## src/rtl/unified_mem_arbiter.sv

```systemverilog
// Arbitrates one fixed-latency single-ported memory between the fetch port and the data port.
// The data port has priority, but it cannot re-win the grant in its own DONE cycle.
module unified_mem_arbiter #(
  parameter int unsigned ADDR_W  = 32,
  parameter int unsigned DATA_W  = 32,
  parameter int unsigned MEM_LAT = 2
) (
  input  logic              CLOCK,
  input  logic              RESET,
  input  logic              IF_REQ,
  input  logic [ADDR_W-1:0] IF_ADDR,
  output logic [DATA_W-1:0] IF_RDATA,
  output logic              IF_VALID,
  output logic              IF_STALL,
  input  logic              DM_REQ,
  input  logic              DM_WE,
  input  logic [ADDR_W-1:0] DM_ADDR,
  input  logic [DATA_W-1:0] DM_WDATA,
  output logic [DATA_W-1:0] DM_RDATA,
  output logic              DM_VALID,
  output logic              DM_STALL,
  output logic              MEM_EN,
  output logic              MEM_WE,
  output logic [ADDR_W-1:0] MEM_ADDR,
  output logic [DATA_W-1:0] MEM_WDATA,
  input  logic [DATA_W-1:0] MEM_RDATA
);

  typedef enum logic [1:0] {ST_IDLE, ST_BUSY, ST_DONE} state_t;
  typedef enum logic {OWN_IF, OWN_DM} owner_t;

  localparam logic [3:0] LAT_INIT = 4'(MEM_LAT);

  state_t            r_state;
  state_t            w_state_nxt;
  owner_t            r_owner;
  logic [3:0]        r_cnt;
  logic              r_mem_en;
  logic              r_mem_we;
  logic [ADDR_W-1:0] r_mem_addr;
  logic [DATA_W-1:0] r_mem_wdata;
  logic [DATA_W-1:0] r_if_rdata;
  logic [DATA_W-1:0] r_dm_rdata;
  logic              r_if_valid;
  logic              r_dm_valid;
  logic              w_grant_if;
  logic              w_grant_dm;
  logic              w_capture;

  always_ff @(posedge CLOCK) begin
    if (RESET) begin
      r_state     <= ST_IDLE;
      r_owner     <= OWN_IF;
      r_cnt       <= '0;
      r_mem_en    <= 1'b0;
      r_mem_we    <= 1'b0;
      r_mem_addr  <= '0;
      r_mem_wdata <= '0;
      r_if_rdata  <= '0;
      r_dm_rdata  <= '0;
      r_if_valid  <= 1'b0;
      r_dm_valid  <= 1'b0;
    end else begin
      r_state    <= w_state_nxt;
      r_mem_en   <= w_grant_if | w_grant_dm;
      r_if_valid <= w_capture & (r_owner == OWN_IF);
      r_dm_valid <= w_capture & (r_owner == OWN_DM);
      if (w_grant_dm) begin
        r_owner     <= OWN_DM;
        r_mem_we    <= DM_WE;
        r_mem_addr  <= DM_ADDR;
        r_mem_wdata <= DM_WDATA;
        r_cnt       <= LAT_INIT;
      end else if (w_grant_if) begin
        r_owner    <= OWN_IF;
        r_mem_we   <= 1'b0;
        r_mem_addr <= IF_ADDR;
        r_cnt      <= LAT_INIT;
      end else if (r_state == ST_BUSY && r_cnt != '0) begin
        r_cnt <= r_cnt - 4'd1;
      end
      // Stores complete without touching the read-data register.
      if (w_capture && !r_mem_we) begin
        if (r_owner == OWN_IF) r_if_rdata <= MEM_RDATA;
        else                   r_dm_rdata <= MEM_RDATA;
      end
    end
  end

  always_comb begin
    w_state_nxt = r_state;
    case (r_state)
      ST_IDLE: if (w_grant_if || w_grant_dm) w_state_nxt = ST_BUSY;
      ST_BUSY: if (r_cnt == '0) w_state_nxt = ST_DONE;
      ST_DONE: w_state_nxt = (w_grant_if || w_grant_dm) ? ST_BUSY : ST_IDLE;
      default: w_state_nxt = ST_IDLE;
    endcase
  end

  // In DONE only the port that did not just complete may be granted.
  always_comb begin
    w_grant_if = 1'b0;
    w_grant_dm = 1'b0;
    w_capture  = 1'b0;
    case (r_state)
      ST_IDLE: begin
        w_grant_dm = DM_REQ;
        w_grant_if = IF_REQ & ~DM_REQ;
      end
      ST_BUSY: w_capture = (r_cnt == '0);
      ST_DONE: begin
        w_grant_dm = DM_REQ & (r_owner == OWN_IF);
        w_grant_if = IF_REQ & (r_owner == OWN_DM);
      end
      default: ;
    endcase
  end

  assign IF_RDATA  = r_if_rdata;
  assign IF_VALID  = r_if_valid;
  assign IF_STALL  = IF_REQ & ~r_if_valid;
  assign DM_RDATA  = r_dm_rdata;
  assign DM_VALID  = r_dm_valid;
  assign DM_STALL  = DM_REQ & ~r_dm_valid;
  assign MEM_EN    = r_mem_en;
  assign MEM_WE    = r_mem_we;
  assign MEM_ADDR  = r_mem_addr;
  assign MEM_WDATA = r_mem_wdata;

endmodule

```

## config.mk

```make
export PLATFORM = asap7
export DESIGN_NAME = unified_mem_arbiter
export DESIGN_NICKNAME = d
export VERILOG_FILES = /design/src/rtl/unified_mem_arbiter.sv
export SDC_FILE = /design/constraint.sdc
export NUM_CORES = 1
export LEC_CHECK = 0
export BUFFER_PORTS_ARGS = -buffer_cell BUFx2_ASAP7_75t_R
export CAP_MARGIN = 10
export CELL_PAD_IN_SITES_DETAIL_PLACEMENT = 1
export CELL_PAD_IN_SITES_GLOBAL_PLACEMENT = 1
export CORE_MARGIN = 1
export CORE_UTILIZATION = 40
export CORNER = BC
export DETAILED_ROUTE_END_ITERATION = 16
export PLACE_DENSITY_LB_ADDON = 0.25
export SLEW_MARGIN = 10
export SYNTH_ARGS = -nofsm -noshare
export SYNTH_HDL_FRONTEND = slang
export SYNTH_SLANG_ARGS = --single-unit
```

## constraint.sdc

```tcl
# times in ps, capacitances in fF
create_clock -name CLOCK -period 330 [get_ports CLOCK]
set_input_delay 66 -clock CLOCK [delete_from_list [all_inputs] [get_ports CLOCK]]
set_output_delay 66 -clock CLOCK [all_outputs]
set_load 5 [all_outputs]
```

* Word-level counts from Yosys, hierarchy flattened
Index checks and enable logic that the tools add are counted.
** Word-level totals
- Register bits after elaboration :: 139
- Input port bits :: 133
- Output and inout bits :: 134
- Logic and storage cells :: 57
** Cells by class
- Add/sub/neg operators :: 1
- Equal/unequal tests :: 4
- Mux-type cells :: 15
- Bitwise logic cells :: 12
- Reductions and logical operators :: 13
** Operators by type and width (number)
- 32-bit 2-to-1 mux :: 2
- 2-bit 2-to-1 mux :: 5
- 1-bit AND :: 7
- 2-bit one-hot mux with 3 select lines :: 1
- 2-bit AND reduction :: 3
- 1-bit 2-to-1 mux :: 5
- 4-bit zero test :: 1
- 1-bit inverter :: 4
- 1-bit one-hot mux with 2 select lines :: 2
- 4-bit nonzero test :: 1
- 4-bit by 1-bit subtractor with 4-bit output (second input constant) :: 1
- 3-bit nonzero test :: 1
- 3-bit OR reduction :: 1
- 2-bit by 1-bit == test with 1-bit output (second input constant) :: 1
- 2-bit == test (second input constant) :: 1
- 1-bit logical AND :: 2
- 2-bit zero test :: 1
- 2-bit by 1-bit != test with 1-bit output (second input constant) :: 1
- 2-bit != test (second input constant) :: 1
- 2-bit nonzero test :: 1
- 1-bit zero test :: 1
- 1-bit logical OR :: 1
- 1-bit bitwise OR :: 1

* Longest topological paths before layout
Gate-level depths: netlist (run 1).
- Depth after elaboration :: 6
- Gate-level depth with buffers :: 7
- Depth with buffers taken out :: 5

* Least setup slack after synthesis (run 1)
No wires, ideal clock.
- Path kind :: reg-to-reg
- From :: reg r_cnt[2]
- To :: reg r_dm_rdata[10], in the netlist DM_RDATA[10]
- Arrival :: 169.4 ps
- Required time :: 314.8 ps
- Slack :: 145.4 ps
- Stages on the path, launching flop included :: 6
- Path through :: DFFHQNx1 > AND3x1 > AND5x2 > AND2x2 > BUFx3 > OA211x2
** Between the ends
- Word-level cells in the longest chain between the ends :: 4
** RTL lines
- start, declared :: line 37 : logic [3:0] r_cnt;
- start signal, assigned :: line 80 : r_cnt <= r_cnt - 4'd1;
- 4-bit zero test :: line 110 : ST_BUSY: w_capture = (r_cnt == '0);
- 1-bit 2-to-1 mux :: line 105 : case (r_state)
- 1-bit logical AND :: line 83 : if (w_capture && !r_mem_we) begin
- 2-bit AND reduction (no line)
- end signal, assigned :: line 60 : r_dm_rdata <= '0;
- end signal, assigned :: line 85 : else r_dm_rdata <= MEM_RDATA;
- end, declared :: line 43 : logic [DATA_W-1:0] r_dm_rdata;
No other way between the ends.
A chain may end at the register's enable or synchronous reset.

* Worst setup path after layout (run 1)
- From :: reg r_state[0]
- To :: reg r_if_rdata[30], in the netlist IF_RDATA[30]
** Between the ends
- Word-level cells in the longest chain between the ends :: 4
** RTL lines
- start, declared :: line 34 : state_t r_state;
- start signal, assigned :: line 64 : r_state <= w_state_nxt;
- 2-bit by 1-bit == test with 1-bit output :: line 105
- 1-bit 2-to-1 mux :: line 105
- 1-bit logical AND :: line 83
- 2-bit AND reduction (no line)
- end signal, assigned :: line 59 : r_if_rdata <= '0;
- end signal, assigned :: line 84 : if (r_owner == OWN_IF) r_if_rdata <= MEM_RDATA;
- end, declared :: line 42 : logic [DATA_W-1:0] r_if_rdata;
No other way between the ends.

==> results of run 1 <==
-- cells in the final DEF (no fill, tap or decap) --
cell / n
OR5x1: 1
BUFx24: 2
BUFx6f: 2
OR2x2: 32
XOR2x2: 1
NAND2x1: 4
OR3x4: 2
AOI211x1: 1
INVx3: 4
BUFx10: 16
BUFx12: 4
AO211x2: 1
AND5x2: 1
BUFx4: 1
OR3x1: 30
AO21x2: 1
AO21x1: 37
INVx5: 1
OR2x4: 1
AND2x2: 40
INVx6: 1
AND3x1: 2
INVx1: 137
BUFx2: 268
NAND2x2: 3
AND4x1: 2
OA21x2: 1
OAI22x1: 33
BUFx3: 6
NOR2x1: 1
OR5x2: 1
OR4x1: 2
AOI21x1: 35
OA211x2: 98
DFFHQNx1: 139
INVx2: 2
-- metrics by stage --
stage	hold WS (ps)	cells	setup WS [ps]	utilization, %	area, sq um
CTS	15.1	1021	98.7	51.9	111
global placement	35.1	990	98.9	49.1	106
global route	14.1	1021	82.2	51.9	111
finish	17.3	1021	90.7	51.9	111
detailed placement	35.4	990	88.5	49.1	106
floorplan	34.3	661	145	-	87.5
-- power groups by stage --
stage	Sequential, uW	Clock (uW)	Combinational (uW)
after CTS	809	737	632
after global routing	812	757	655
final	809	730	628
after floorplan	820	0	505
after global placement	827	0	621
after detailed placement	828	0	630
-- registers in the layout, indices dropped and copies added, names as in the netlist --
register / flops
DM_RDATA: 32
DM_VALID: 1
IF_RDATA: 32
IF_VALID: 1
MEM_ADDR: 32
MEM_EN: 1
MEM_WDATA: 32
MEM_WE: 1
r_cnt: 4
r_owner: 1
r_state: 2
-- worst paths after layout --
| check | endpoint | slack, ps | cells after the start |
|---|---|---|---|
| worst max-delay path | IF_RDATA[30]$_SDFFE_PP0P_ | 91 | 4 |
| worst max register to register | IF_RDATA[30]$_SDFFE_PP0P_ | 91 | 4 |
| worst min register to register | MEM_ADDR[10]$_SDFFE_PP0P_ | 36 | 1 |
| worst min-delay path | MEM_ADDR[22]$_SDFFE_PP0P_ | 17 | 3 |
-- cells by family after synthesis --
kind of cell | count (synthesis) | synth area share [%]
buffers and inverters | 192 | 13.0
xor gates and xnor gates | 1 | 0.183
DFF | 139 | 46.3
and+or+nand+nor | 122 | 12.9
AOI/OAI and AO/OA | 207 | 27.6
-- worst max-delay path: cells and delay by family, from the launching register on --
family / cells / cell delay, ps
and+or+nand+nor: 2 / 93
DFF: 1 / 62
AOI/OAI and AO/OA: 1 / 39
buffers and inverters: 1 / 20
-- per-layer routing --
metal	wire [um]	part of all wire (%)	up-vias
M6	0	0	0
M2	836	37	3488
M4	259	12	147
M1	-	-	2672
M3	1030	46	427
M5	118	5.3	4
M7	0	0	-
-- cell type report --
type	count	area share, %
timing repair buffer	274	18.1
inverter	139	5.48
tap	108	2.83
clock buffer	25	4.77
clock inverter	6	0.458
multi-input combinational	330	32.0
sequential	139	36.4
==> flow_summary.toml, run 1 <==
[outcome]
run_status = "complete, no violations"

[power]
seq_power_share_pct = 37.3
clkPwrFrac_pct = 33.7
p_leak_uw = 0.0704
p_sw_share_pct = 30.5
p_total_uw = 2170
p_comb_share_pct = 29.0
switching_power_uw = 661
ir_drop_v = 0.00412
p_int_uw = 1510
power_density_mw_per_mm2 = 19400

[global_route]
grt_pass1_wl_um = 3510
grtUsagem2_pct = 19.8
m4_usage_pct = 5.53
grt_busiest_layer = "M2"
grt_max_degree = 101
grt_usage_pct = 9.68
grt_overflow = 0
grt_pass1_vias = 7002
gr-usage-m3_pct = 18.9

[sta]
worst_pin_slew_ps = 196
period_share_pct = 72.5
relSlewSlack_pct = 38.8
skew_ps = 5.33
final_hold_viol_count = 0
setup_violations = 0
tns_ps = 0
period_minus_slack_ps = 239
maxSlewViolCount = 0
grt_setup_unrepaired = "false"
maxClockFrequency_mhz = 4180

[logic_synthesis]
synth-seq-cells = 139
synthCells = 661
syn_avg_cell_area_sq_um = 0.132
synth_flop_cell = "DFFHQNx1"
yosys-top-cells-count = "139 x DFFHQNx1, 138 x INVx1, 98 x OA211x2"
yosysTopAreaCellShare_pct = 46.3
yosysMostFrequentCell = "DFFHQNx1"
synthesis.nets = 794
synth_cell_type_count = 30
yosys_warnings = 1
ys_seq_area_share_pct = 46.3
synth_area_sq_um = 87.5
synth.area.top_cells = "DFFHQNx1 46%, OA211x2 13%, INVx1 6.9%"
async_flop_share_pct = 0
synth_area_leader_cell = "DFFHQNx1"

[setup_path]
crit_type = "reg2reg"
path_max_fanout = 32
worstPathRequired_ps = 380
crit_path_cell_trace = "INVx1 > AND5x2 > NAND2x1 > OA211x2"
max_stage_delay_ps = 66
crit_path_start_kind = "flip-flop"
crit_arrival_ps = 289
crit_path_end_kind = "flip-flop"
r2r-start = "r_state[0]$_SDFFE_PP0P_"
crit_path_top_delay_cell = "NAND2x1"
cp-startpoint = "r_state[0]$_SDFFE_PP0P_"

[clock_network]
cts_buffers = 17
cts_resized = 0
clock_sinks = 139
clockBufferDepth = 2
htree_levels = 4
holdBufCountCts = 0
path_clk_slew_ps = 13
cts_tree = "built"
clkLatencyLatePin_ps = 62
cts_setup_buffers = 0
root_buffer = "BUFx4"

[die]
rows = 54
die_x_um = 16.8
io_pins = 267
initial_core_util_pct = 40.7
core_area_sq_um = 215
die-area_sq_um = 282
dieHeight_um = 16.8

[routing]
wirelength_um = 2240
via_count = 6738
antenna_left = 0
post_drt_wl_per_cell_um = 2.19
drt_iter0_drc = 152
viasPerCell = 6.60
firstDrtPassIters = 4
route.detailed.drc = 0

[final_layout]
nets = 1034
regArea_sq_um = 40.5
n_antenna_cell = 0
drive_gt1_share_pct = 53.6
n_fill_cell = 1561
multi_input_area_sq_um = 35.6
syn2layout_area_growth_pct = 27.4

[placement]
hpwl_um = 1690
port-buffer-count = 266
gp_congestion = 0.546

[hold_path]
min_from = "IF_ADDR[22]"
hold_path.class = "in2reg"

[job]
cap_violations = 0
Power figures use the tool's default switching activity.
==> run 2, diff against run 1 <==
--- a/config.mk
+++ b/config.mk
@@ -5,12 +5,13 @@
 export SDC_FILE = /design/constraint.sdc
 export NUM_CORES = 1
 export LEC_CHECK = 0
+export ABC_AREA = 1
 export BUFFER_PORTS_ARGS = -buffer_cell BUFx2_ASAP7_75t_R
 export CAP_MARGIN = 10
 export CELL_PAD_IN_SITES_DETAIL_PLACEMENT = 1
 export CELL_PAD_IN_SITES_GLOBAL_PLACEMENT = 1
 export CORE_MARGIN = 1
-export CORE_UTILIZATION = 40
+export CORE_UTILIZATION = 35
 export CORNER = BC
 export DETAILED_ROUTE_END_ITERATION = 16
 export PLACE_DENSITY_LB_ADDON = 0.25
==> constraint.sdc (replaced) <==
# times in ps, capacitances in fF
create_clock -name CLOCK -period 195 [get_ports CLOCK]
set_input_delay 39 -clock CLOCK [delete_from_list [all_inputs] [get_ports CLOCK]]
set_output_delay 39 -clock CLOCK [all_outputs]
set_load 5 [all_outputs]
==> run 2 against run 1 <==
Maximum frequency is 32% higher. Synthesized cell count increased by 13%. Global-route usage shrank 1.5 points. Utilization shrank 3.2 points. Sequential power is 59% higher. Total power grew 62%. Design area increased by 15%. Largest cell class is now multi-input combinational cells.
==> flow_summary.toml, run 2 <==
[sta]
grt_setup_unrepaired = "false"
maxClockFrequency_mhz = 5530
maxSlewViolCount = 0
post-route-worst-setup-slack_ps = 14.1
period_share_pct = 92.8
skew_ps = 3.39
final_hold_viol_count = 0
setup_violations = 0
relSlewSlack_pct = 71.0
tns_ps = 0
worst_pin_slew_ps = 93.0
period_minus_slack_ps = 181

[die]
rows = 60
die-area_sq_um = 335
dieHeight_um = 18.3
initial_core_util_pct = 35.3
io_pins = 267
die_x_um = 18.3
core_area_sq_um = 263

[clock_network]
clockBufferDepth = 2
htree_levels = 4
clock_sinks = 139
path_clk_slew_ps = 12
root_buffer = "BUFx4"
cts_tree = "built"
clkLatencyLatePin_ps = 62
cts_buffers = 17

[logic_synthesis]
synthSimpleGateAreaFrac_pct = 22.3
synthesis.nets = 881
yosysMostFrequentCell = "INVx1"
yosys-top-cells-count = "143 x INVx1, 139 x DFFHQNx1, 102 x AND2x2"
yosys_warnings = 1
synth.area.top_cells = "DFFHQNx1 44%, AND2x2 9.6%, NOR2x1 8.4%"
synth_comb_area_leader = "compound AO/OA/AOI/OAI gates"
synth-seq-cells = 139
synth_xor_area_share_pct = 0
synth_compound_area_share_pct = 22.5
synthAdderAreaFrac_pct = 0
synth_area_sq_um = 92.9
ys_seq_area_share_pct = 43.6
synthCells = 748
synth_flop_cell = "DFFHQNx1"
async_flop_share_pct = 0
synth_area_leader_cell = "DFFHQNx1"
synth_cell_type_count = 22
yosysTopAreaCellShare_pct = 43.6
syn_avg_cell_area_sq_um = 0.124

[global_route]
grt_busiest_layer = "M2"
grt_usage_pct = 8.19
gr-usage-m3_pct = 14.5
grtUsagem2_pct = 17.7
m4_usage_pct = 4.85
grt_max_degree = 40
grt_pass1_vias = 7259
grt_pass1_wl_um = 3570
grt_overflow = 0

[routing]
post_drt_wl_per_cell_um = 1.82
viasPerCell = 5.69
route.detailed.drc = 0
antenna_left = 0
firstDrtPassIters = 3
wirelength_um = 2270
via_count = 7116
drt_iter0_drc = 75

[power]
switching_power_uw = 1040
p_comb_share_pct = 26.5
seq_power_share_pct = 36.9
ir_drop_v = 0.00856
p_leak_uw = 0.0803
p_int_uw = 2460
clkPwrFrac_pct = 36.7
power_density_mw_per_mm2 = 27400
p_sw_share_pct = 29.8

[placement]
port-buffer-count = 266
hpwl_um = 1660
post-place-ws_ps = 11.7
gp_congestion = 0.527

[setup_path]
crit_type = "reg2reg"
path_max_fanout = 25
crit_path_start_kind = "flip-flop"
worstPathRequired_ps = 248
crit_path_end_kind = "flip-flop"
crit_arrival_ps = 234

[final_layout]
n_fill_cell = 1873
finalCoreUtilization_pct = 48.7
final_cell_mix = "371 x BUFx2, 142 x INVx1, 138 x DFFHQNx1"
final_common_cell = "BUFx2"
syn2layout_area_growth_pct = 37.9
drive_gt1_share_pct = 54.4
n_antenna_cell = 0
nets = 1251

[outcome]
run_status = "complete, no violations"

[hold_path]
hold_path.class = "in2reg"

[job]
cap_violations = 0
==> run 2: through the flow <==
| stage | instances | cell area (sq um) | hold slack, ps | power, uW |
|---|---|---|---|---|
| floorplan | 748 | 92.9 | 33.7 | 1990 |
| global placement | 1114 | 114 | 47.8 | 2210 |
| detailed placement | 1114 | 114 | 47.7 | 2210 |
| CTS | 1220 | 126 | 0.0410 | 3520 |
| global route | 1250 | 128 | 0.00866 | 3610 |
| finish | 1250 | 128 | 2.69 | 3510 |
==> run 2: cell type report <==
type / instances / area (sq um) / area share, %
clock inverter: 8 / 0.991 / 0.774
sequential: 139 / 40.5 / 31.6
clock buffer: 23 / 5.26 / 4.11
timing repair buffer: 394 / 29.7 / 23.2
multi-input combinational: 421 / 41.7 / 32.5
inverter: 145 / 6.42 / 5.01
tap: 120 / 3.50 / 2.73
==> run 2: per-layer routing <==
layer  vias up  part of all wire [%]  routed length [um]
M1        3014                     -                   -
M2        3576                    41                 921
M3         376                    43                 967
M4         150                    10                 236
M5           0                   6.5                 148
M6           0                     0                   0
M7           -                     0                   0
==> run 2: path summary, 6_finish.rpt <==
kind / startpoint / end / slack (ps) / cells after the start
max: r_state[1]$_SDFFE_PP0P_ / MEM_ADDR[19]$_SDFFE_PP0P_ / 14 / 7
min: IF_ADDR[18] / MEM_ADDR[18]$_SDFFE_PP0P_ / 3 / 3
max reg2reg: r_state[1]$_SDFFE_PP0P_ / MEM_ADDR[19]$_SDFFE_PP0P_ / 14 / 7
min reg2reg: IF_RDATA[26]$_SDFFE_PP0P_ / IF_RDATA[26]$_SDFFE_PP0P_ / 48 / 2
==> run 2: timing repair <==
action,4_1_cts,5_1_grt
setup endpoints to repair,1,1
setup buffers,0,2
pin swaps,0,0
gates resized for setup,1,0
hold endpoints to repair,101,28
hold buffers,75,28
==> run 2: power by group through the flow <==
stage / clock network [uW] / registers, uW / logic, uW
after floorplan: 0 / 1320 / 666
after global placement: 0 / 1330 / 881
after detailed placement: 0 / 1330 / 885
after CTS: 1300 / 1300 / 921
after global routing: 1340 / 1300 / 973
final: 1290 / 1290 / 928
==> run 2: critical path, stage by stage (launching register included) <==
cell,delay (ps)
DFFHQNx1,52
NOR2x2,16
NOR2x2,16
INVx3,13
NAND2x1,15
AND2x2,18
BUFx6f,18
AO21x1,16
==> run 2: cells by family after synthesis <==
family,after synthesis
and+or+nand+nor,217
AOI/OAI and AO/OA,204
buffers and inverters,188
DFF,139
==> run 3, diff against run 2 <==
--- a/config.mk
+++ b/config.mk
@@ -14,6 +14,7 @@
 export CORE_UTILIZATION = 35
 export CORNER = BC
 export DETAILED_ROUTE_END_ITERATION = 16
+export MAX_ROUTING_LAYER = M5
 export PLACE_DENSITY_LB_ADDON = 0.25
 export SLEW_MARGIN = 10
 export SYNTH_ARGS = -nofsm -noshare
==> run 3 against run 2 <==
Clock skew fell by 0.61 ps. Critical path type unchanged. Highest routed layer unchanged. Worst setup slack got worse by 6.5 ps. Routed wire length fell by 2.5%. Via count fell by 1.5%. Combinational power fell by 0.6%. Design area fell by 1.7%. Largest cell class unchanged. Maximum frequency fell by 3.5%. Hold slack got worse by 0.67 ps. Flip-flop and latch count did not move. Die area did not move. Clock power fell by 7%. Non-clock buffer count fell by 21.
==> flow_summary.toml, run 3 (same netlist as run 2, synthesis figures left out) <==
[placement]
post-place-ws_ps = 11.2
hpwl_um = 1650
gp_congestion = 0.574
port-buffer-count = 266

[routing]
via_count = 7008
viasPerCell = 5.71
antenna_left = 0
route.detailed.drc = 0
wl_m2_um = 912
wirelength_um = 2220
firstDrtPassIters = 4
drt_iter0_drc = 73
wl_m3_um = 940
post_drt_wl_per_cell_um = 1.81
wl_m4_um = 240

[sta]
skew_ps = 2.79
final_hold_viol_count = 0
maxClockFrequency_mhz = 5340
post-route-worst-setup-slack_ps = 7.61
grt_setup_unrepaired = "false"
tns_ps = 0
setup_violations = 0
whs_ps = 2.01
relSlewSlack_pct = 70.8
period_minus_slack_ps = 187
period_share_pct = 96.1
worst_pin_slew_ps = 93.5
maxSlewViolCount = 0

[final_layout]
multi_input_area_sq_um = 41.7
regArea_sq_um = 40.5
syn2layout_area_growth_pct = 35.6
n_fill_cell = 1856
n_antenna_cell = 0
nets = 1230
final_common_cell = "BUFx2"
drive_gt1_share_pct = 53.5
final_cell_mix = "348 x BUFx2, 142 x INVx1, 138 x DFFHQNx1"

[die]
io_pins = 267
die-area_sq_um = 335
rows = 60
dieHeight_um = 18.3
core_area_sq_um = 263
initial_core_util_pct = 35.3
die_x_um = 18.3

[setup_path]
crit_path_cell_trace = "NOR2x2 > NOR2x2 > BUFx24 > AND2x2 > AO21x1 > AO21x1"
max_stage_delay_ps = 50
worstPathRequired_ps = 253
crit_path_start_kind = "flip-flop"
path_max_fanout = 50
crit_type = "reg2reg"
crit_path_top_delay_cell = "DFFHQNx1"
crit_path_end_kind = "flip-flop"
crit_arrival_ps = 246

[clock_network]
cts_tree = "built"
htree_levels = 4
path_clk_slew_ps = 13
clock_sinks = 139
root_buffer = "BUFx4"
clkLatencyLatePin_ps = 60
cts_buffers = 17
clockBufferDepth = 2

[global_route]
grt_pass1_wl_um = 3560
grt_usage_pct = 10.5
grt_pass1_vias = 7157
grt_overflow = 0
grt_max_degree = 51

[power]
p_total_uw = 3410
p_leak_uw = 0.0789
power_density_mw_per_mm2 = 27100
ir_drop_v = 0.00786

[hold_path]
hold_path.class = "in2reg"

[outcome]
run_status = "complete, no violations"

[job]
cap_violations = 0
-- run 3: final cells by class --
type / count / area share [%]
clock buffer: 22 / 3.92
clock inverter: 7 / 0.474
inverter: 145 / 5.09
multi-input combinational: 421 / 33.1
sequential: 139 / 32.2
tap: 120 / 2.78
timing repair buffer: 373 / 22.5
-- run 3: stage by stage --
step	cells	utilization [%]	area, sq um
after global placement	1114	43.4	114
after CTS	1213	47.4	125
after floorplan	748	-	92.9
final	1227	47.8	126
after detailed placement	1114	43.4	114
after global routing	1227	47.8	126
-- run 3: layer usage --
metal	vias to the layer above	track usage (%)	share of wire [%]
M6	0	-	0
M4	149	4.60	11
M2	3503	17.7	41
M5	0	3.49	5.5
M7	-	-	0
M1	2969	-	-
M3	387	14.4	42
-- run 3: final timing paths --
path,slack [ps],cells after the start,from,end
worst min-delay path,2,3,IF_ADDR[2],MEM_ADDR[2]$_SDFFE_PP0P_
worst max-delay path,8,6,r_state[1]$_SDFFE_PP0P_,MEM_ADDR[0]$_SDFFE_PP0P_
worst min register to register,48,2,IF_RDATA[22]$_SDFFE_PP0P_,IF_RDATA[22]$_SDFFE_PP0P_
worst max register to register,8,6,r_state[1]$_SDFFE_PP0P_,MEM_ADDR[0]$_SDFFE_PP0P_
-- run 3: report_power, final --
group | internal, uW | total (uW) | switching, uW
clock network | 744 | 1200 | 452
logic | 425 | 922 | 497
registers | 1240 | 1290 | 56.4
total | 2410 | 3410 | 1010
-- run 3: repair_timing --
item	CTS	global route
endpoints found under the hold margin	98	12
pin swaps	0	0
resized for setup	1	0
hold buffers	70	12
setup endpoints to repair	1	1
setup buffers	0	2
-- run 3: critical path: cells and delay by family, from the launching register on --
kind	cells	cell delay [ps]
AO/OA/AOI/OAI	2	30
buffers and inverters	1	23
flip-flops	1	50
AND/OR/NAND/NOR	3	60
